Note: the PDK is modified. The flow below ran on ASAP7 with modified .lib files, in which the cells' delays, pin capacitances and power were randomly rescaled. The results are therefore not those of the original ASAP7. The other PDK files (.lef, .gds, wire RC) are unchanged.

[src/rtl/chip_spreader_if.sv]
// Serial bit input and chip/rail outputs of the DSSS spreader.
// The master drives the data stream; the slave is the spreader itself.
interface chip_spreader_if;
  logic en;
  logic bit_in;
  logic bit_valid;
  logic chip_out;
  logic chip_strobe;
  logic i_chip;
  logic q_chip;
  logic busy;
  logic overrun;

  modport master (
    output en, bit_in, bit_valid,
    input  chip_out, chip_strobe, i_chip, q_chip, busy, overrun
  );

  modport slave (
    input  en, bit_in, bit_valid,
    output chip_out, chip_strobe, i_chip, q_chip, busy, overrun
  );
endinterface

[src/rtl/chip_spreader.sv]
// IEEE 802.15.4 DSSS spreader: packs 4 serial bits into a symbol and emits its
// 32-chip PN sequence at CHIP_DIV clocks per chip, with one pending-symbol slot.
module chip_spreader #(
  parameter int unsigned CHIP_DIV = 25,
  parameter int unsigned CNT_W    = 5
) (
  input logic            clk,
  input logic            reset_n,
  chip_spreader_if.slave bus
);

  typedef enum logic {IDLE, EMIT} state_t;

  // Symbol 0 with bit i holding chip c_i (c0 at the LSB).
  localparam logic [31:0] SYM0 = 32'b01110100010010101100001110011011;

  // Symbols 1..7 delay the chip sequence by 4k chips; 8..15 also invert odd chips.
  function automatic logic [31:0] chip_rom(input logic [3:0] sym);
    logic [63:0] dbl;
    logic [31:0] rot;
    dbl = {SYM0, SYM0} << {sym[2:0], 2'b00};
    rot = dbl[63:32];
    return sym[3] ? (rot ^ 32'hAAAA_AAAA) : rot;
  endfunction

  state_t           state;
  logic [1:0]       bit_cnt;
  logic [2:0]       asm_bits;
  logic [3:0]       pending;
  logic             pending_valid;
  logic [31:0]      shift;
  logic [4:0]       chip_idx;
  logic [CNT_W-1:0] cnt;
  logic             chip_out_r;
  logic             chip_strobe_r;
  logic             i_chip_r;
  logic             q_chip_r;
  logic             busy_r;
  logic             overrun_r;

  logic             fill;
  logic             chip_end;
  logic             consume;
  logic [3:0]       nibble;
  logic [31:0]      rom_word;
  logic [4:0]       next_idx;

  always_comb begin
    fill     = bus.en && bus.bit_valid && (bit_cnt == 2'd3);
    nibble   = {bus.bit_in, asm_bits};
    chip_end = (state == EMIT) && (cnt == CNT_W'(CHIP_DIV - 1));
    consume  = pending_valid && ((state == IDLE) || (chip_end && chip_idx == 5'd31));
    rom_word = chip_rom(pending);
    next_idx = chip_idx + 5'd1;
  end

  always_ff @(posedge clk) begin
    if (reset_n) begin
      state         <= IDLE;
      bit_cnt       <= '0;
      asm_bits      <= '0;
      pending       <= '0;
      pending_valid <= 1'b0;
      shift         <= '0;
      chip_idx      <= '0;
      cnt           <= '0;
      chip_out_r    <= 1'b0;
      chip_strobe_r <= 1'b0;
      i_chip_r      <= 1'b0;
      q_chip_r      <= 1'b0;
      busy_r        <= 1'b0;
      overrun_r     <= 1'b0;
    end else begin
      if (!bus.en) begin
        bit_cnt       <= '0;
        pending_valid <= 1'b0;
      end else begin
        if (bus.bit_valid) begin
          bit_cnt  <= bit_cnt + 2'd1;
          asm_bits <= {bus.bit_in, asm_bits[2:1]};
        end
        // A fill coinciding with a consume refills the slot without loss.
        if (fill && (!pending_valid || consume)) begin
          pending       <= nibble;
          pending_valid <= 1'b1;
        end else if (consume) begin
          pending_valid <= 1'b0;
        end
        if (fill && pending_valid && !consume)
          overrun_r <= 1'b1;
      end

      if (consume) begin
        state         <= EMIT;
        shift         <= rom_word;
        chip_idx      <= '0;
        cnt           <= '0;
        chip_out_r    <= rom_word[0];
        i_chip_r      <= rom_word[0];
        chip_strobe_r <= 1'b1;
        busy_r        <= 1'b1;
      end else if (chip_end) begin
        if (chip_idx == 5'd31) begin
          state         <= IDLE;
          busy_r        <= 1'b0;
          chip_strobe_r <= 1'b0;
        end else begin
          chip_idx      <= next_idx;
          cnt           <= '0;
          chip_out_r    <= shift[next_idx];
          chip_strobe_r <= 1'b1;
          if (next_idx[0])
            q_chip_r <= shift[next_idx];
          else
            i_chip_r <= shift[next_idx];
        end
      end else begin
        if (state == EMIT)
          cnt <= cnt + CNT_W'(1);
        chip_strobe_r <= 1'b0;
      end
    end
  end

  assign bus.chip_out    = chip_out_r;
  assign bus.chip_strobe = chip_strobe_r;
  assign bus.i_chip      = i_chip_r;
  assign bus.q_chip      = q_chip_r;
  assign bus.busy        = busy_r;
  assign bus.overrun     = overrun_r;

endmodule

[src/flat_wrapper.sv]
// flat-port wrapper written by rule: the top's interface ports become plain ports
module chip_spreader_flat 
#(
  parameter int unsigned CHIP_DIV = 25,
  parameter int unsigned CNT_W    = 5
)
  (clk, reset_n, bus_en, bus_bit_in, bus_bit_valid, bus_chip_out, bus_chip_strobe, bus_i_chip, bus_q_chip, bus_busy, bus_overrun);
  chip_spreader_if bus_i ();
  input logic clk;
  input logic reset_n;
  input wire logic [$bits(bus_i.en)-1:0] bus_en;
  input wire logic [$bits(bus_i.bit_in)-1:0] bus_bit_in;
  input wire logic [$bits(bus_i.bit_valid)-1:0] bus_bit_valid;
  output wire logic [$bits(bus_i.chip_out)-1:0] bus_chip_out;
  output wire logic [$bits(bus_i.chip_strobe)-1:0] bus_chip_strobe;
  output wire logic [$bits(bus_i.i_chip)-1:0] bus_i_chip;
  output wire logic [$bits(bus_i.q_chip)-1:0] bus_q_chip;
  output wire logic [$bits(bus_i.busy)-1:0] bus_busy;
  output wire logic [$bits(bus_i.overrun)-1:0] bus_overrun;
  assign bus_i.en = bus_en;
  assign bus_i.bit_in = bus_bit_in;
  assign bus_i.bit_valid = bus_bit_valid;
  assign bus_chip_out = bus_i.chip_out;
  assign bus_chip_strobe = bus_i.chip_strobe;
  assign bus_i_chip = bus_i.i_chip;
  assign bus_q_chip = bus_i.q_chip;
  assign bus_busy = bus_i.busy;
  assign bus_overrun = bus_i.overrun;
  chip_spreader #(.CHIP_DIV(CHIP_DIV), .CNT_W(CNT_W)) u_core (.clk(clk), .reset_n(reset_n), .bus(bus_i));
endmodule
[config.mk]
export PLATFORM = asap7
export DESIGN_NAME = chip_spreader_flat
export DESIGN_NICKNAME = d
export VERILOG_FILES = /design/src/rtl/chip_spreader_if.sv /design/src/rtl/chip_spreader.sv /design/src/flat_wrapper.sv
export SDC_FILE = /design/constraint.sdc
export NUM_CORES = 1
export LEC_CHECK = 0
export ABC_AREA = 1
export ABC_CLOCK_PERIOD_IN_PS = 170
export BC_NLDM_LIB_FILES = /design/modified/asap7sc7p5t_AO_RVT_FF_nldm_211120.lib /design/modified/asap7sc7p5t_INVBUF_RVT_FF_nldm_220122.lib /design/modified/asap7sc7p5t_OA_RVT_FF_nldm_211120.lib /design/modified/asap7sc7p5t_SIMPLE_RVT_FF_nldm_211120.lib /design/modified/asap7sc7p5t_SEQ_RVT_FF_nldm_220123.lib
export CAP_MARGIN = 20
export CORE_ASPECT_RATIO = 1.2
export CORE_UTILIZATION = 36
export CORNER = BC
export CTS_BUF_LIST = BUFx2_ASAP7_75t_R
export DETAILED_ROUTE_END_ITERATION = 8
export DONT_BUFFER_PORTS = 1
export RECOVER_POWER = 25
export SETUP_SLACK_MARGIN = 5.0
export SYNTH_ARGS = -nofsm -noshare
export SYNTH_HDL_FRONTEND = slang
export SYNTH_SLANG_ARGS = --single-unit
[constraint.sdc]
# times in ps, capacitances in fF
create_clock -name clk -period 170 [get_ports clk]
set_input_delay 17 -clock clk [delete_from_list [all_inputs] [get_ports clk]]
set_output_delay 17 -clock clk [all_outputs]
set_load 10 [all_outputs]
[asap7_excerpts/config.mk]
# Excerpt of asap7/config.mk
# A value set with ?= is a default, which the design's own settings replace.
export DONT_USE_CELLS          = *x1p*_ASAP7* *xp*_ASAP7*
export DONT_USE_CELLS          += SDF* ICG*
export IO_PLACER_H             ?= M4
export IO_PLACER_V             ?= M5
export MIN_ROUTING_LAYER       ?= M2
export MIN_CLK_ROUTING_LAYER   ?= M4
export MAX_ROUTING_LAYER       ?= M7
[asap7_excerpts/tech.lef]
# Excerpt of asap7/lef/asap7_tech_1x_201209.lef
LAYER M2
  TYPE ROUTING ;
  DIRECTION HORIZONTAL ;
  WIDTH 0.018 ;
  PITCH 0.045 0.036 ;
END M2
LAYER M3
  TYPE ROUTING ;
  DIRECTION VERTICAL ;
  PITCH 0.036 ;
  WIDTH 0.018 ;
END M3
LAYER M4
  TYPE ROUTING ;
  DIRECTION HORIZONTAL ;
  PITCH 0.048 ;
  WIDTH 0.024 ;
END M4
LAYER M5
  TYPE ROUTING ;
  DIRECTION VERTICAL ;
  PITCH 0.048 ;
  WIDTH 0.024 ;
END M5
LAYER M6
  TYPE ROUTING ;
  DIRECTION HORIZONTAL ;
  PITCH 0.064 ;
  WIDTH 0.032 ;
END M6
LAYER M7
  TYPE ROUTING ;
  DIRECTION VERTICAL ;
  PITCH 0.064 ;
  WIDTH 0.032 ;
  TYPE ROUTING ;
  DIRECTION VERTICAL ;
END M7
# Excerpt of asap7/lef/asap7sc7p5t_28_R_1x_220121a.lef
SITE asap7sc7p5t
  CLASS CORE ;
  SIZE 0.054 BY 0.270 ;
END asap7sc7p5t
[asap7_excerpts/setRC.tcl]
# Excerpt of asap7/setRC.tcl
# kohm/um and fF/um, for estimates until the routed wires are extracted.
set_layer_rc -layer M2 -resistance 4.62311E-02 -capacitance 1.84542E-01
set_layer_rc -layer M3 -resistance 3.63251E-02 -capacitance 1.53955E-01
set_layer_rc -layer M4 -resistance 2.03083E-02 -capacitance 1.89434E-01
set_layer_rc -layer M5 -resistance 1.93005E-02 -capacitance 1.71593E-01
set_layer_rc -layer M6 -resistance 1.18619E-02 -capacitance 1.76146E-01
set_layer_rc -layer M7 -resistance 1.25311E-02 -capacitance 1.47030E-01
set_wire_rc -signal -resistance 3.23151E-02 -capacitance 1.73323E-01
set_wire_rc -clock -resistance 5.13971E-02 -capacitance 1.44549E-01
[asap7_excerpts/modified/cells.lib]
/* Modified .lib (not the original ASAP7 values) */
/* Excerpt of the modified library that the flow read. It holds, for a selection of cell families,
   the type with the most total area after synthesis of run 1. It also covers part of the worst
   setup path after layout of run 1. Some of that path's arcs have their delay table, with only the
   index points near the path's slews and loads. Where several tables fit an arc's edges, the
   slowest sets its delay; tables that set no delay on this path are left out. Further tables are
   examples, with their first few index points only. Units and nominal conditions, the same in each
   file, are given once. Everything else is left out. */
/* /design/modified/asap7sc7p5t_AO_RVT_FF_nldm_211120.lib (modified) */
library (asap7sc7p5t_AO_RVT_FF_nldm_211120) {
  delay_model : table_lookup;
  capacitive_load_unit (1,ff);
  leakage_power_unit : "1pW";
  time_unit : "1ps";
  voltage_unit : "1V";
  input_threshold_pct_fall : 50;
  input_threshold_pct_rise : 50;
  nom_voltage : 0.77;
  output_threshold_pct_fall : 50;
  output_threshold_pct_rise : 50;
  slew_lower_threshold_pct_fall : 10;
  slew_lower_threshold_pct_rise : 10;
  slew_upper_threshold_pct_fall : 90;
  slew_upper_threshold_pct_rise : 90;
  lu_table_template (delay_template_7x7_x1) {
    variable_1 : input_net_transition;
    variable_2 : total_output_net_capacitance;
  }
  cell (AO22x1_ASAP7_75t_R) {
    area : 0.13122;
    leakage_power () {
      value : 46.7204;
    }
    pin (Y) {
      direction : output;
      function : "(A1 * A2) + (B1 * B2)";
    }
    pin (A1) {
      direction : input;
      capacitance : 0.452482;
    }
    pin (A2) {
      direction : input;
      capacitance : 0.491691;
    }
    pin (B1) {
      direction : input;
      capacitance : 0.47904;
    }
    pin (B2) {
      direction : input;
      capacitance : 0.508081;
    }
  }
  cell (AOI21x1_ASAP7_75t_R) {
    area : 0.11664;
    pin (Y) {
      direction : output;
      function : "(!A1 * !B) + (!A2 * !B)";
      timing () {
        related_pin : "B";
        timing_sense : negative_unate;
        timing_type : combinational;
        when : "(A1 * !A2)";
        cell_fall (delay_template_7x7_x1) {
          index_1 ("10, 20");
          index_2 ("0.36, 0.72, 1.44, 2.88");
          values ( \
            "5.27949, 6.16421, 7.71595, 10.2508", \
            "6.58346, 7.76815, 9.77882, 12.9828" \
          );
        }
      }
    }
    pin (A1) {
      direction : input;
      capacitance : 1.35137;
    }
    pin (A2) {
      direction : input;
      capacitance : 1.18785;
    }
    pin (B) {
      direction : input;
      capacitance : 1.35337;
    }
  }
}
/* /design/modified/asap7sc7p5t_INVBUF_RVT_FF_nldm_220122.lib (modified) */
library (asap7sc7p5t_INVBUF_RVT_FF_nldm_211120) {
  lu_table_template (delay_template_7x7_x1) {
    variable_1 : input_net_transition;
    variable_2 : total_output_net_capacitance;
  }
  cell (BUFx2_ASAP7_75t_R) {
    area : 0.0729;
    leakage_power () {
      value : 61.7548;
    }
    pin (Y) {
      direction : output;
      function : "A";
    }
    pin (A) {
      direction : input;
      capacitance : 0.467404;
    }
  }
  cell (BUFx6f_ASAP7_75t_R) {
    area : 0.1458;
    pin (Y) {
      direction : output;
      function : "A";
      timing () {
        related_pin : "A";
        timing_sense : positive_unate;
        timing_type : combinational;
        cell_fall (delay_template_7x7_x1) {
          index_1 ("10, 20, 40");
          index_2 ("5.76, 11.52");
          values ( \
            "16.033, 18.9872", \
            "19.3506, 22.2507", \
            "24.1713, 27.2058" \
          );
        }
      }
    }
    pin (A) {
      direction : input;
      capacitance : 1.07986;
    }
  }
  cell (INVx1_ASAP7_75t_R) {
    area : 0.04374;
    leakage_power () {
      value : 23.8098;
    }
    pin (Y) {
      direction : output;
      function : "!A";
      timing () {
        related_pin : "A";
        timing_sense : negative_unate;
        timing_type : combinational;
        cell_rise (delay_template_7x7_x1) {
          index_1 ("5, 10");
          index_2 ("0.72, 1.44");
          values ( \
            "7.31025, 10.0899", \
            "9.39056, 12.4568" \
          );
        }
      }
    }
    pin (A) {
      direction : input;
      capacitance : 0.526461;
    }
  }
}
/* /design/modified/asap7sc7p5t_OA_RVT_FF_nldm_211120.lib (modified) */
library (asap7sc7p5t_OA_RVT_FF_nldm_211120) {
  lu_table_template (delay_template_7x7_x1) {
    variable_1 : input_net_transition;
    variable_2 : total_output_net_capacitance;
  }
  power_lut_template (power_template_7x7_x1) {
    variable_1 : input_transition_time;
    variable_2 : total_output_net_capacitance;
  }
  cell (OAI21x1_ASAP7_75t_R) {
    area : 0.11664;
    leakage_power () {
      value : 68.6809;
    }
    pin (Y) {
      direction : output;
      function : "(!A1 * !A2) + (!B)";
      timing () {
        related_pin : "A2";
        timing_sense : negative_unate;
        timing_type : combinational;
        cell_fall (delay_template_7x7_x1) {
          index_1 ("10, 20");
          index_2 ("0.72, 1.44, 2.88");
          values ( \
            "5.70231, 6.98453, 9.35445", \
            "6.7761, 8.2249, 10.8265" \
          );
        }
      }
      internal_power () {
        related_pin : "B";
        when : "(!A1 * A2)";
        rise_power (power_template_7x7_x1) {
          index_1 ("5, 10, 20");
          index_2 ("0.72, 1.44, 2.88");
          values ( \
            "0.425914, 0.43415, 0.445604", \
            "0.416048, 0.421017, 0.431518", \
            "0.416166, 0.419937, 0.423866" \
          );
        }
      }
    }
    pin (A1) {
      direction : input;
      capacitance : 0.954192;
    }
    pin (A2) {
      direction : input;
      capacitance : 0.830768;
    }
    pin (B) {
      direction : input;
      capacitance : 1.06175;
    }
  }
}
/* /design/modified/asap7sc7p5t_SIMPLE_RVT_FF_nldm_211120.lib (modified) */
library (asap7sc7p5t_SIMPLE_RVT_FF_nldm_250407) {
  lu_table_template (delay_template_7x7) {
    variable_1 : input_net_transition;
    variable_2 : total_output_net_capacitance;
  }
  power_lut_template (power_template_7x7) {
    variable_1 : input_transition_time;
    variable_2 : total_output_net_capacitance;
  }
  cell (AND2x2_ASAP7_75t_R) {
    area : 0.08748;
    cell_leakage_power : 39.2975;
    leakage_power () {
      value : 39.2975;
    }
    pin (Y) {
      direction : output;
      function : "(A * B)";
      timing () {
        related_pin : "A";
        timing_sense : positive_unate;
        timing_type : combinational;
        cell_rise (delay_template_7x7) {
          index_1 ("5, 10");
          index_2 ("1.44, 2.88, 5.76");
          values ( \
            "12.1676, 14.2511, 17.8451", \
            "12.9798, 15.0613, 18.6505" \
          );
        }
      }
    }
    pin (A) {
      direction : input;
      capacitance : 0.576838;
    }
    pin (B) {
      direction : input;
      capacitance : 0.588551;
    }
  }
  cell (MAJx2_ASAP7_75t_R) {
    area : 0.13122;
    cell_leakage_power : 95.3158;
    leakage_power () {
      value : 95.3158;
    }
    pin (Y) {
      direction : output;
      function : "(A * B) + (A * C) + (B * C)";
      timing () {
        related_pin : "A";
        timing_sense : positive_unate;
        timing_type : combinational;
        cell_rise (delay_template_7x7) {
          index_1 ("5, 10, 20");
          index_2 ("1.44, 2.88, 5.76");
          values ( \
            "14.4014, 16.6295, 20.4411", \
            "15.653, 17.8777, 21.68", \
            "18.129, 20.347, 24.1405" \
          );
        }
      }
    }
    pin (A) {
      direction : input;
      capacitance : 0.646887;
    }
    pin (B) {
      direction : input;
      capacitance : 1.22569;
    }
    pin (C) {
      direction : input;
      capacitance : 1.05552;
    }
  }
  cell (NAND2x1_ASAP7_75t_R) {
    area : 0.08748;
    cell_leakage_power : 33.5905;
    leakage_power () {
      value : 33.5905;
    }
    pin (Y) {
      direction : output;
      function : "(!A) + (!B)";
      timing () {
        related_pin : "A";
        timing_sense : negative_unate;
        timing_type : combinational;
        cell_rise (delay_template_7x7) {
          index_1 ("5, 10");
          index_2 ("0.72, 1.44");
          values ( \
            "8.60798, 10.8305", \
            "10.4273, 12.6631" \
          );
        }
      }
    }
    pin (A) {
      direction : input;
      capacitance : 0.884764;
    }
    pin (B) {
      direction : input;
      capacitance : 0.886051;
    }
  }
  cell (NOR2x1_ASAP7_75t_R) {
    area : 0.08748;
    cell_leakage_power : 23.3952;
    leakage_power () {
      value : 23.3952;
    }
    pin (Y) {
      direction : output;
      function : "(!A * !B)";
      timing () {
        related_pin : "A";
        timing_sense : negative_unate;
        timing_type : combinational;
        cell_rise (delay_template_7x7) {
          index_1 ("20, 40");
          index_2 ("0.72, 1.44, 2.88");
          values ( \
            "8.03932, 9.99096, 13.4556", \
            "9.81118, 12.2125, 16.3576" \
          );
        }
      }
      internal_power () {
        related_pin : "B";
        rise_power (power_template_7x7) {
          index_1 ("5, 10");
          index_2 ("0.72, 1.44, 2.88");
          values ( \
            "0.699332, 0.715494, 0.728492", \
            "0.681364, 0.694766, 0.712429" \
          );
        }
      }
    }
    pin (A) {
      direction : input;
      capacitance : 1.07855;
    }
    pin (B) {
      direction : input;
      capacitance : 1.09315;
    }
  }
  cell (OR3x1_ASAP7_75t_R) {
    area : 0.08748;
    cell_leakage_power : 25.4823;
    leakage_power () {
      value : 25.4823;
    }
    pin (Y) {
      direction : output;
      function : "(A) + (B) + (C)";
      timing () {
        related_pin : "A";
        timing_sense : positive_unate;
        timing_type : combinational;
        cell_rise (delay_template_7x7) {
          index_1 ("5, 10");
          index_2 ("0.72, 1.44");
          values ( \
            "12.2822, 14.8413", \
            "14.0124, 16.5747" \
          );
        }
      }
    }
    pin (A) {
      direction : input;
      capacitance : 0.581789;
    }
    pin (B) {
      direction : input;
      capacitance : 0.545736;
    }
    pin (C) {
      direction : input;
      capacitance : 0.575179;
    }
  }
  cell (XOR2x2_ASAP7_75t_R) {
    area : 0.16038;
    cell_leakage_power : 88.3232;
    leakage_power () {
      value : 88.3232;
    }
    pin (Y) {
      direction : output;
      function : "(A * !B) + (!A * B)";
      timing () {
        related_pin : "A";
        timing_sense : non_unate;
        timing_type : combinational;
        cell_rise (delay_template_7x7) {
          index_1 ("5, 10, 20");
          index_2 ("1.44, 2.88, 5.76");
          values ( \
            "28.6345, 31.8392, 37.2945", \
            "30.4534, 33.6632, 39.1175", \
            "33.6167, 36.8292, 42.2869" \
          );
        }
      }
    }
    pin (A) {
      direction : input;
      capacitance : 0.796661;
    }
    pin (B) {
      direction : input;
      capacitance : 0.865392;
    }
  }
}
/* /design/modified/asap7sc7p5t_SEQ_RVT_FF_nldm_220123.lib (modified) */
library (asap7sc7p5t_SEQ_RVT_FF_nldm_220123) {
  lu_table_template (delay_template_7x7) {
    variable_1 : input_net_transition;
    variable_2 : total_output_net_capacitance;
  }
  power_lut_template (passive_power_template_7x1) {
    variable_1 : input_transition_time;
  }
  cell (DFFHQNx1_ASAP7_75t_R) {
    area : 0.2916;
    leakage_power () {
      value : 102.475;
    }
    pin (QN) {
      direction : output;
      function : "IQN";
      timing () {
        related_pin : "CLK";
        timing_sense : non_unate;
        timing_type : rising_edge;
        cell_fall (delay_template_7x7) {
          index_1 ("20, 40");
          index_2 ("2.88, 5.76");
          values ( \
            "38.4761, 45.9201", \
            "41.7688, 49.2127" \
          );
        }
      }
    }
    pin (CLK) {
      direction : input;
      capacitance : 0.563771;
      internal_power () {
        when : "(!D * !QN)";
        fall_power (passive_power_template_7x1) {
          index_1 ("5, 10");
          values ( \
            "0.934321, 0.926779" \
          );
        }
      }
    }
    pin (D) {
      direction : input;
      capacitance : 0.671058;
    }
    ff (IQN,IQNN) {
      clocked_on : "CLK";
      next_state : "!D";
    }
  }
}
Results with the modified .lib:
# After elaboration in Yosys (flattened, before gate mapping)
# Cells that the tools add are included.
# totals
regBits	58
latch_bits	0
ramBits	0
rom_bits	0
input_bits	5
elab_cells	77
memories	0
# op_classes
addsub	3
multipliers	0
div_mod_pow	0
order_cmp	1
n_eq_ne	6
shift	1
muxes	21
bitwise_logic	5
reduce_logical	27
# op_table
operator	n
$shl 63x5->64 const A	1
$mux 32	1
$mux 1	16
$not 16->16	1
$mux 5	3
$reduce_and 2->1	7
$add 5x1->5 const B	2
$eq 5x5->1 const B	2
$logic_and 1x1->1	8
$reduce_bool 2->1	4
$lt 5x6->1 const B	1
$bmux 1 s5	1
$ne 2x1->1 const B	2
$not 1->1	4
$reduce_and 4->1	1
$reduce_or 2->1	2
$reduce_and 3->1	1
$add 2x1->2 const B	1
$eq 2x2->1 const B	1
$logic_not 1->1	2
$logic_or 1x1->1	2
$ne 2x2->1 const B	1

# Logic depth before layout (Yosys ltp)
# Gate-level depths: netlist of run 1.
# logic_depth
ltp_word	8
mapped_depth	11
mapped_depth_nobuf	10

# Worst setup path before layout of run 1
# OpenSTA, ideal clock, no wires.
# synth_timing
kind	reg2reg
start	register, netlist name u_core.bus.busy
end	register u_core.shift[5]
setup_time_ps	12.8
arrival_time_ps	188.9
required_time_ps	157.2
setup_slack_ps	-31.7
path_stages_with_launch	7
path_cell_list	DFFHQNx1 > INVx1 > OAI21x1 > AND2x2 > NOR2x2 > BUFx2 > AO22x1
# synth_rtl
element	line	text
to (signal assigned)	chip_spreader.sv:95	shift <= rom_word;
to (decl)	chip_spreader.sv:31	logic [31:0] shift;

# Worst setup path after layout of run 1
# layout_timing
start	register u_core.chip_idx[0]
end	register u_core.chip_out_r, in the netlist u_core.bus.chip_out
# layout_via
elab_chain_len	6
# layout_lines
element	line	text
from (decl)	chip_spreader.sv:32	logic [4:0] chip_idx;
from (signal assigned)	chip_spreader.sv:108	chip_idx <= next_idx;
$add 5x1->5 or $eq 5x5->1 (tied branches)	chip_spreader.sv:54, chip_spreader.sv:52, chip_spreader.sv:103	
$bmux 1 s5 or $logic_and 1x1->1 (tied branches)	chip_spreader.sv:110, chip_spreader.sv:52	
$mux 1 (implied by the code) or $logic_or 1x1->1 (tied branches)	chip_spreader.sv:110, chip_spreader.sv:52	
$mux 1 or $logic_and 1x1->1 (tied branches)	chip_spreader.sv:103, chip_spreader.sv:52	
$mux 1, or another cell as far along	chip_spreader.sv:102	end else if (chip_end) begin
$mux 1 or $reduce_and 2->1 (tied branches)	--	
to (signal assigned)	chip_spreader.sv:98	chip_out_r <= rom_word[0];
to (signal assigned)	chip_spreader.sv:110	chip_out_r <= shift[next_idx];
to (decl)	chip_spreader.sv:34	logic chip_out_r;
# Parallel ways exist; a longest one is shown, timed or not. The select of a mux whose other input is x is not followed.
# A chain may end at the register's enable or synchronous reset.

# Cells and area after synthesis of run 1, for the excerpt's cell types
# synth_cell_usage
cell_type	n	area_um2
DFFHQNx1	58	16.913
NOR2x1	66	5.774
OAI21x1	33	3.849
INVx1	61	2.668
XOR2x2	14	2.245
AO22x1	17	2.231
NAND2x1	22	1.925
AOI21x1	16	1.866
BUFx2	23	1.677
AND2x2	14	1.225
BUFx6f	3	0.437
MAJx2	1	0.131
OR3x1	1	0.087
types not in the excerpt (14)	89	9.390
all cells	418	50.418

# Worst setup path after layout of run 1, arc by arc
# With extracted wires. A load is pins plus wire; the timer also models wire resistance, so a delay can differ from the table's value at that load.
# layout_launch
kind	reg2reg
launch_clk_at_ps	45.5
# layout_arcs
cell_type	arc	edge_in_out	input_wire_delay_ps	input_transition_ps	load_cap_fF	cell_delay_ps	out_arrival_ps
DFFHQNx1	CLK to QN	rise to fall	0.0	24.6	3.24	40.1	85.6
BUFx6f	A to Y	fall to fall	0.1	22.6	9.03	21.5	107.1
BUFx3	A to Y	fall to fall	0.3	12.8	8.90	21.7	129.1
NOR2x1	A to Y	fall to rise	2.5	22.6	1.40	10.1	141.8
AOI21x1	B to Y	rise to fall	0.1	12.0	1.26	7.7	149.6
OAI21x1	A2 to Y	fall to rise	0.1	13.5	1.43	9.2	158.9
NOR2x1	B to Y	rise to fall	0.2	13.0	0.99	7.0	166.0
OAI21x1	A1 to Y	fall to rise	0.1	9.0	0.97	7.7	173.8
OAI22x1	A1 to Y	rise to fall	0.1	9.7	2.49	9.8	183.7
OAI21x1	A2 to Y	fall to rise	0.5	14.4	1.93	10.4	194.6
OAI21x1	A2 to Y	rise to fall	0.1	14.3	0.65	6.0	200.8
INVx1	A to Y	fall to rise	0.0	7.3	0.75	8.4	209.2
# layout_path_end
arrival_time_ps	209.3
required_time_ps	210.3
setup_slack_ps	1.0

Results with the modified .lib:
==> implementation parameters, run 1 <==
Parameter                              Value

Final layout
  Nets ... 479
  Share of final-layout standard cells stronger than drive strength 1 ... 0.344
  Util after Layout ... 0.436
  Syn-to-layout area delta ... 18.0%
  Ant diodes ... 0
  Final std cell area, no fill ... about 59 um^2

Logic synthesis
  Yosys warns ... 1
  Number of register bits inferred by synthesis ... 58
  Synthesized cell area ... approximately 50 um^2
  Part of the Yosys area used for sequential elements ... 0.335
  Library cells used by synthesis ... 27
  Dominant register cell in the synthesized netlist ... DFFHQNx1_ASAP7_75t_R
  Async set or reset register ratio after synthesis ... 0
  Synthesized Nets ... approximately 420
  Post-synthesis instance total ... between 400 and 500
  Mean area per synthesized cell ... about 0.12 um^2

STA
  Number of failing setup endpoints in the final timing report ... 0
  Worst hold-check slack ... -37.1 ps
  Actual slew at the worst max-slew pin ... about 90 ps
  Maximum clock rate ... just under 6000 MHz
  Tcrit/Tclk final ... 0.994
  Post-route worst setup slack ... 1.03 ps
  Worst slew margin ... 0.711
  Maximum clock skew at final layout ... 4.65 ps
  Final min period ... between 150 and 200 ps
  RSZ-0062 raised after global routing ... true
  Number of failing hold endpoints at the final stage ... 29
  Accumulated negative setup slack ... 0 ps
  Final-report max-slew violation count ... 0

Outcome
  Result of the run ... finished with violations
  Failing checks ... negative hold slack

Placed design
  Port Buffers ... 0
  Final weighted congestion in routability-driven placement ... between 0.5 and 0.6
  Estimated wirelength of the detail-placed design ... 705 um
  Post-Place Worst Slack ... -5.42 ps
  Area of placed instances ... ~56 um^2

Clocking
  Clock slew at reported path FFs ... between 20 and 30 ps
  Skew-Pair Late Insertion Delay ... roughly 47 ps
  TritonCTS clock tree ... built
  Master cell of the clock root buffer ... BUFx2_ASAP7_75t_R
  CTS max path bufs ... 2
  Number of CTS-inserted buffers ... 9
  Number of hold buffers added after cts ... 16
  Number of sinks on the clock net ... 58
  H-tree level count ... 3

Hold path
  Worst hold-check path type ... input port to register

GRT
  Vias in the first global route ... between 3000 and 4000
  Global-route wire length before repair ... about 1.5 mm
  Maximum number of pins on one net before global-route repair ... 26
  Total global routing track utilization ... 0.0609
  Overflow after GRT ... 0

Setup path
  Max Fanout on Critical Path ... 9
  Nature of the critical path startpoint ... register
  Chain of cells forming the critical path ... BUFx6f -> BUFx3 -> NOR2x1 -> AOI21x1 -> OAI21x1 -> NOR2x1 -> OAI21x1 -> OAI22x1 -> OAI21x1 -> OAI21x1 -> INVx1
  Slowest cell on crit path ... DFFHQNx1_ASAP7_75t_R
  Delay-heaviest family, CP ... buffers and inverters
  Worst Setup Path Type ... register to register
  Most frequent CP cell ... OAI21x1_ASAP7_75t_R
  Stage delay of the slowest cell on the critical path ... about 40 ps
  Worst Path Arrival ... approximately 210 ps
  Critical Path RT ... around 210 ps
  Buf/Inv on CP ... 3
  Critical path capture point type ... register

Die
  Number of standard-cell rows in the floorplan ... between 40 and 50
  Number of primary I/O pins ... 11
  Horizontal die dimension ... 12.8 um
  Core ar. ... between 100 and 150 um^2
  Die area ... about 190 um^2
  Die Span Y ... approximately 15 um
  Initial core utilization ... 0.370

Detailed routing
  Post-route DRC ... 0
  First drt pass iteration count ... 3
  Initial drt markers ... 56
  Final ANT Viol Nets ... 0
  Drt total wl ... slightly above 900 um
  Per-cell routed wire length ... 1.63 um
  Via count ... ~3400
  Drt via density ... slightly below 6

Power
  Leakage power figure ... 28.1 nW
  Worst VDD drop ... between 0.004 and 0.005 V
  Total power ... 0.000975 W
  Power Density ... 16400 mW/mm^2

Job
  Total of max-cap violations ... 0
-- flip-flops by register name, summed over array words and instances (netlist names) --
register	cells
u_core.bus.busy	1
u_core.bus.chip_out	1
u_core.bus.overrun	1
u_core.chip_idx	5
u_core.bus.chip_strobe	1
u_core.bus.q_chip	1
u_core.bus.i_chip	1
u_core.asm_bits	3
u_core.bit_cnt	2
u_core.cnt	5
u_core.pending	4
u_core.pending_valid	1
u_core.shift	32
-- cell families (layout without fill, tap and decap cells) --
family / Yosys count / count (layout) / synth area share
AOI/OAI and AO/OA: 127 / 127 / 0.286
and+or+nand+nor: 124 / 125 / 0.225
buffers and inverters: 94 / 154 / 0.106
DFF: 58 / 58 / 0.335
xor gates and xnor gates: 14 / 14 / 0.0445
adders and majority gates: 1 / 1 / 0.00260
-- final timing paths --
kind	from	endpoint	slack, ps	cells past startpoint
max	u_core.chip_idx[0]	u_core.bus.chip_out	1	11
min	reset_n	u_core.bus.chip_strobe	-37	1
max reg2reg	u_core.chip_idx[0]	u_core.bus.chip_out	1	11
min reg2reg	u_core.shift[0]	u_core.shift[0]	29	1
-- final cells by class --
class                   count  area (um^2)
clock buffers               9        0.656
clock inverters             7        0.569
fillers                   702         76.9
inverters                  63         2.95
multi-input cells         267         28.7
flip-flops and latches     58         16.9
well taps                  94         2.74
repair buffers             75         6.97
-- metal layers --
metal  wire length (um)  GRT usage
M7                    0          0
M3                  504      0.133
M2                  376      0.128
M4                   30     0.0133
M5                   20     0.0188
M6                    0          0
-- worst reg2reg max path: cells and delay by family, from the launching register on --
family,cells,stage delay [ps]
and+or+nand+nor,2,20
buffers and inverters,3,52
AOI/OAI and AO/OA,6,52
DFF,1,40
-- repair_timing --
item                                    in CTS  in global routing
gates resized for setup                      8                  9
gates cloned                                 0                  1
setup buffers                                2                  5
pin swaps                                    3                  9
endpoints found under the setup margin       8                 29
endpoints found under the hold margin       36                 33
-- metrics by stage --
step	hold WS [ps]	cells
after global routing	-40.7	573
after CTS	-38.3	567
after floorplan	21.3	418
after global placement	14.3	533
final	-37.1	573
after detailed placement	14.4	533
-- cells in the final DEF, fill, tap and decap left out, types with 4 or more instances in the layout --
master,instances
BUFx6f_ASAP7_75t_R,8
OAI22x1_ASAP7_75t_R,7
INVx1_ASAP7_75t_R,56
XOR2x2_ASAP7_75t_R,14
OA21x2_ASAP7_75t_R,19
AOI21x1_ASAP7_75t_R,16
AO21x1_ASAP7_75t_R,24
BUFx2_ASAP7_75t_R,25
OA211x2_ASAP7_75t_R,8
OAI21x1_ASAP7_75t_R,33
NAND2x1_ASAP7_75t_R,20
INVx2_ASAP7_75t_R,6
AO22x1_ASAP7_75t_R,17
NOR2x1_ASAP7_75t_R,64
NOR2x2_ASAP7_75t_R,5
DFFHQNx1_ASAP7_75t_R,58
AND3x1_ASAP7_75t_R,13
NAND2x2_ASAP7_75t_R,4
BUFx3_ASAP7_75t_R,50
INVx3_ASAP7_75t_R,4
AND2x2_ASAP7_75t_R,14
-- cell usage after synthesis (7+ instances only) --
master / instances / area [um^2]
OA211x2_ASAP7_75t_R: 8 / 0.933
AND3x1_ASAP7_75t_R: 13 / 1.14
NAND2x1_ASAP7_75t_R: 22 / 1.92
DFFHQNx1_ASAP7_75t_R: 58 / 16.9
XOR2x2_ASAP7_75t_R: 14 / 2.25
OA21x2_ASAP7_75t_R: 19 / 1.94
AO21x1_ASAP7_75t_R: 24 / 2.10
OAI22x1_ASAP7_75t_R: 7 / 1.02
AOI21x1_ASAP7_75t_R: 16 / 1.87
AO22x1_ASAP7_75t_R: 17 / 2.23
NOR2x1_ASAP7_75t_R: 66 / 5.77
AND2x2_ASAP7_75t_R: 14 / 1.22
INVx1_ASAP7_75t_R: 61 / 2.67
OAI21x1_ASAP7_75t_R: 33 / 3.85
BUFx2_ASAP7_75t_R: 23 / 1.68
-- power by group --
group          leakage (nW)  internal, W  switching, W
sequential             6.50     0.000657   0.000000686
combinational          21.0    0.0000122     0.0000190
clock                 0.576    0.0000738      0.000212
(Power assumes the default switching activity.)
==> run 2, diff against run 1 <==
ABC_CLOCK_PERIOD_IN_PS = 180   (was 170)
clock period = 180 ps   (was 170 ps; I/O delays follow)
Results with the modified .lib:
==> implementation parameters, run 2 (synthesis results as in run 1) <==
Parameter                              Value

Final layout
  Most common library cell in the layout ignoring fill and taps ... NOR2x1_ASAP7_75t_R
  Ant diodes ... 0
  Flip-flop count of the largest register, all copies and words added ... 32
  Nets ... roughly 480
  Syn-to-layout area delta ... 15.6%
  Area occupied by multi-input gates ... about 28 um^2
  Layout filler cell count ... roughly 700
  Share of final-layout standard cells stronger than drive strength 1 ... 0.324
  Biggest regs ... u_core.shift: 32 flops, u_core.chip_idx: 5 flops, u_core.cnt: 5 flops
  FF+latch area ... around 17 um^2
  Top library cells by usage in the layout, fill and taps aside ... NOR2x1_ASAP7_75t_R, INVx1_ASAP7_75t_R, DFFHQNx1_ASAP7_75t_R
  Util after Layout ... 0.427
  Register with the most flip-flops ... u_core.shift

Detailed routing
  Per-cell routed wire length ... between 1.5 and 2 um
  Initial drt markers ... 91
  Via count ... between 3000 and 4000
  Post-route DRC ... 0
  Drt total wl ... 891 um
  Drt via density ... ~6
  First drt pass iteration count ... 4
  Final ANT Viol Nets ... 0

Power
  Power Density ... 15300 mW/mm^2
  Total power ... about 0.00089 W
  Worst VDD drop ... approximately 0.0035 V
  Leakage power figure ... roughly 27 nW

Placed design
  Final weighted congestion in routability-driven placement ... approximately 0.52
  Estimated wirelength of the detail-placed design ... 696 um
  Port Buffers ... 0
  Post-Place Worst Slack ... between 1.5 and 2 ps

Die
  Horizontal die dimension ... about 13 um
  Die area ... roughly 190 um^2
  Core ar. ... ~140 um^2
  Number of primary I/O pins ... 11
  Number of standard-cell rows in the floorplan ... 47
  Die Span Y ... about 15 um
  Initial core utilization ... 0.370

STA
  Worst slew margin ... 0.710
  RSZ-0062 raised after global routing ... true
  Post-route worst setup slack ... between 5 and 6 ps
  Maximum clock rate ... 5740 MHz
  Actual slew at the worst max-slew pin ... a little over 90 ps
  Maximum clock skew at final layout ... approximately 4.5 ps
  Final min period ... around 170 ps
  Worst hold-check slack ... -32.8 ps
  Number of failing hold endpoints at the final stage ... 13
  Final-report max-slew violation count ... 0
  Tcrit/Tclk final ... 0.969
  Number of failing setup endpoints in the final timing report ... 0

Job
  Total of max-cap violations ... 0

GRT
  Global-route wire length before repair ... approximately 1.5 mm
  Maximum number of pins on one net before global-route repair ... 26
  Total global routing track utilization ... 0.0596
  Vias in the first global route ... between 3000 and 4000
  Overflow after GRT ... 0

Outcome
  Result of the run ... finished with violations
  Failing checks ... negative hold slack

Setup path
  Critical path capture point type ... register
  Worst Path Arrival ... around 210 ps
  Nature of the critical path startpoint ... register
  Critical Path RT ... 219 ps
  Max Fanout on Critical Path ... 11
  Worst Setup Path Type ... register to register

Clocking
  Number of CTS-inserted buffers ... 9
  Master cell of the clock root buffer ... BUFx2_ASAP7_75t_R
  Skew-Pair Late Insertion Delay ... around 47 ps
  H-tree level count ... 3
  CTS max path bufs ... 2
  TritonCTS clock tree ... built
  Number of sinks on the clock net ... 58
  Clock slew at reported path FFs ... between 20 and 25 ps

Hold path
  Worst hold-check path type ... input port to register
run 2: cell types whose count changed in the layout (fill, tap and decap cells not counted), moves of 3 or more:
| cell | delta |
|---|---|
| NOR2x2_ASAP7_75t_R | -3 |
| INVx1_ASAP7_75t_R | +3 |
| BUFx3_ASAP7_75t_R | -7 |
| BUFx2_ASAP7_75t_R | +6 |
run 2: what timing repair did:
action                                 4_1_cts  5_1_grt
setup buffers                                0        7
resized for setup                            3        4
hold buffers                                19        1
setup endpoints to repair                    5       22
endpoints found under the hold margin       25       14
run 2: layout make-up:
| type | count | area share |
|---|---|---|
| Multi-Input combinational cell | 266 | 0.484 |
| Sequential cell | 58 | 0.290 |
| Timing Repair Buffer | 73 | 0.112 |
| Inverter | 63 | 0.0490 |
| Tap cell | 94 | 0.0470 |
| Clock buffer | 9 | 0.0113 |
| Clock inverter | 6 | 0.00676 |
run 2: worst paths after layout:
check	start	to	slack, ps	depth (start not counted)
worst max-delay path	u_core.chip_idx[1]	u_core.shift[6]	6	8
worst min-delay path	reset_n	u_core.shift[0]	-33	1
worst max register to register	u_core.chip_idx[1]	u_core.shift[6]	6	8
worst min register to register	u_core.shift[0]	u_core.shift[0]	30	1
run 2: where the power goes:
group	switching, W	total [W]	internal, W
clock network	0.000181	0.000241	0.0000608
logic	0.0000177	0.0000288	0.0000111
registers	0.000000573	0.000621	0.000620
total	0.000199	0.000891	0.000692
run 2: worst max-delay path: stages (launching register included):
cell                  delay, ps
DFFHQNx1_ASAP7_75t_R         40
NOR2x2_ASAP7_75t_R            9
AND3x4_ASAP7_75t_R           18
INVx3_ASAP7_75t_R             7
OAI21x1_ASAP7_75t_R          16
NAND2x2_ASAP7_75t_R          19
BUFx6f_ASAP7_75t_R           25
NAND2x1_ASAP7_75t_R          11
OA211x2_ASAP7_75t_R          16
run 2: per-stage QoR:
step           setup TNS, ps  area [um^2]  cells
2_1_floorplan          -17.3         50.6    418
3_3_place_gp               0         55.0    527
3_5_place_dp               0         55.0    527
4_1_cts                    0         57.5    561
5_1_grt                    0         58.3    569
6_report                   0         58.3    569
run 2: metal layers:
metal | routed length [um] | part of all wire | up-vias | GRT usage
M4 | 34 | 0.038 | 16 | 0.0168
M3 | 472 | 0.53 | 82 | 0.127
M6 | 0 | 0 | 0 | 0
M5 | 17 | 0.019 | 0 | 0.0156
M7 | 0 | 0 | - | 0
M1 | - | - | 1450 | -
M2 | 367 | 0.41 | 1855 | 0.128
==> run 3, diff against run 2 <==
ABC_CLOCK_PERIOD_IN_PS = 187   (was 180)
HOLD_SLACK_MARGIN = 15.0   (was not set)
PLACE_DENSITY_LB_ADDON = 0.05   (was not set)
clock period = 187 ps   (was 180 ps; I/O delays follow)
Results with the modified .lib:
==> implementation parameters, run 3 (synthesis results as in run 1) <==
Parameter                              Value

Outcome
  Result of the run ... finished with violations
  Failing checks ... negative hold slack

GRT
  Global-route wire length before repair ... ~1.6 mm
  M4 GRT Util ... 0.0172
  GR M2 Demand/Resource ... 0.157
  Global routing usage on M3 ... 0.139
  Total global routing track utilization ... 0.0689
  Overflow after GRT ... 0
  Gr busiest metal ... M2
  Maximum number of pins on one net before global-route repair ... 26
  Vias in the first global route ... ~3200

Placed design
  Cell count after placement ... 512
  Estimated wirelength of the detail-placed design ... between 700 and 800 um
  Area of placed instances ... 53.8 um^2
  Final weighted congestion in routability-driven placement ... about 0.56
  Port Buffers ... 0
  Post-Place Worst Slack ... between 6 and 7 ps

Detailed routing
  Via count ... between 3000 and 4000
  Drt total wl ... between 1 and 1.5 mm
  Initial drt markers ... 59
  Final ANT Viol Nets ... 0
  Drt via density ... slightly above 6
  Per-cell routed wire length ... roughly 1.8 um
  Post-route DRC ... 0
  First drt pass iteration count ... 3

Setup path
  Critical path capture point type ... register
  Worst Path Arrival ... between 200 and 250 ps
  Most frequent CP cell ... OAI21x1_ASAP7_75t_R
  Stage delay of the slowest cell on the critical path ... between 40 and 50 ps
  Critical Path RT ... 229 ps
  Reg2Reg Depth ... 12
  Worst Setup Path Type ... register to register
  Slowest cell on crit path ... DFFHQNx1_ASAP7_75t_R
  Chain of cells forming the critical path ... BUFx6f -> INVx1 -> BUFx6f -> NOR2x1 -> NOR2x1 -> OAI21x1 -> OAI21x1 -> OAI21x1 -> OAI22x1 -> OAI21x1 -> OAI21x1 -> INVx1
  Max Fanout on Critical Path ... 16
  Nature of the critical path startpoint ... register
  Worst setup slack for register-to-register paths ... roughly 9.0 ps

Power
  Switching part of the total power ... 0.253
  Leakage power figure ... between 20 and 30 nW
  Power Density ... 15300 mW/mm^2
  Net switching power figure ... between 0.0002 and 0.00025 W
  Worst VDD drop ... roughly 0.0046 V
  Part of the total power dissipated in combinational logic ... 0.034
  Clock share of power ... 0.312
  Cell Int Power ... between 0.0006 and 0.0007 W
  Sequential share of power ... 0.654

Clocking
  Number of sinks on the clock net ... 58
  CTS max path bufs ... 2
  H-tree level count ... 3
  Master cell of the clock root buffer ... BUFx2_ASAP7_75t_R
  Clock slew at reported path FFs ... 30 ps
  Number of CTS-inserted buffers ... 9
  Number of hold buffers added after cts ... 28
  Skew-Pair Late Insertion Delay ... roughly 49 ps
  TritonCTS clock tree ... built

STA
  Worst hold-check slack ... -36.6 ps
  Final-report max-slew violation count ... 0
  Maximum clock skew at final layout ... 4.97 ps
  Accumulated negative setup slack ... 0 ps
  RSZ-0062 raised after global routing ... true
  Number of failing setup endpoints in the final timing report ... 0
  Tcrit/Tclk final ... 0.952
  Actual slew at the worst max-slew pin ... 94.4 ps
  Maximum clock rate ... between 5000 and 6000 MHz
  Number of failing hold endpoints at the final stage ... 14
  Final min period ... 178 ps
  Worst slew margin ... 0.705
  Post-route worst setup slack ... ~9.0 ps

Die
  Die Span Y ... approximately 15 um
  Initial core utilization ... 0.370
  Die area ... between 150 and 200 um^2
  Number of primary I/O pins ... 11
  Number of standard-cell rows in the floorplan ... 47
  Core ar. ... about 140 um^2
  Horizontal die dimension ... 12.8 um

Final layout
  Top library cells by usage in the layout, fill and taps aside ... NOR2x1_ASAP7_75t_R, INVx1_ASAP7_75t_R, DFFHQNx1_ASAP7_75t_R
  Nets ... 486
  Number of standard cells in the layout, taps in and fillers out ... 580
  Syn-to-layout area delta ... 18.6%
  Final std cell area, no fill ... 59.8 um^2
  Biggest regs ... u_core.shift: 32 flops, u_core.chip_idx: 5 flops, u_core.cnt: 5 flops
  Layout filler cell count ... 746
  Flip-flop count of the largest register, all copies and words added ... 32
  Register with the most flip-flops ... u_core.shift
  Share of final-layout standard cells stronger than drive strength 1 ... 0.344
  Most common library cell in the layout ignoring fill and taps ... NOR2x1_ASAP7_75t_R
  Ant diodes ... 0

Hold path
  Hold path cells ... 1
  Worst hold-check path type ... input port to register

Job
  Total of max-cap violations ... 0
==> run 3: cell count changes in the layout (fill, tap and decap cells not counted), moves of 2 or more <==
cell                      delta
INVx6_ASAP7_75t_R            +2
BUFx2_ASAP7_75t_R            +8
CKINVDCx5p33_ASAP7_75t_R     +2
INVx2_ASAP7_75t_R            -2
DFFHQNx1_ASAP7_75t_R         -2
DFFHQNx2_ASAP7_75t_R         +2
==> run 3: area by class of cell <==
| class | count | area [um^2] | share of cell area |
|---|---|---|---|
| inverters | 63 | 2.83 | 0.0473 |
| flip-flops and latches | 58 | 16.9 | 0.283 |
| repair buffers | 83 | 7.35 | 0.123 |
| well taps | 94 | 2.74 | 0.0459 |
| multi-input cells | 266 | 28.2 | 0.471 |
| clock inverters | 7 | 1.08 | 0.0180 |
| clock buffers | 9 | 0.656 | 0.0110 |
==> run 3: worst paths after layout <==
| path | end | startpoint |
|---|---|---|
| min reg2reg | u_core.shift[10] | u_core.shift[10] |
| min | u_core.bus.chip_strobe | reset_n |
| max | u_core.bus.chip_out | u_core.chip_idx[0] |
| max reg2reg | u_core.bus.chip_out | u_core.chip_idx[0] |
==> run 3: what timing repair did <==
| action | CTS | global route |
|---|---|---|
| setup buffers | 0 | 24 |
| hold endpoints to repair | 53 | 35 |
| endpoints found under the setup margin | 0 | 19 |
| gates resized for setup | 0 | 3 |
==> run 3: power groups by stage <==
stage / logic, W / registers (W) / clock network, W
finish: 0.0000309 / 0.000598 / 0.000285
global route: 0.0000328 / 0.000599 / 0.000306
CTS: 0.0000312 / 0.000598 / 0.000289
detailed placement: 0.0000245 / 0.000622 / 0
global placement: 0.0000246 / 0.000622 / 0
floorplan: 0.0000243 / 0.000622 / 0
==> run 3: layer usage <==
metal | vias to the layer above | wire length (um)
M1 | 1471 | -
M2 | 1943 | 446
M3 | 93 | 526
M4 | 21 | 45
M5 | 0 | 22
M6 | 0 | 0
M7 | - | 0
==> run 3: metrics by stage <==
| stage | power (W) | utilization |
|---|---|---|
| 6_report | 0.000914 | 0.438 |
| 5_1_grt | 0.000937 | 0.438 |
| 4_1_cts | 0.000918 | 0.422 |
| 3_5_place_dp | 0.000647 | 0.395 |
| 3_3_place_gp | 0.000647 | 0.395 |
| 2_1_floorplan | 0.000647 | - |
==> run 3: worst max-delay path: cells and delay by family (launching register included) <==
kind                   cells  cell delay [ps]
AND/OR/NAND/NOR            2               14
buffers and inverters      4               61
flip-flops                 1               42
AO/OA/AOI/OAI              6               49
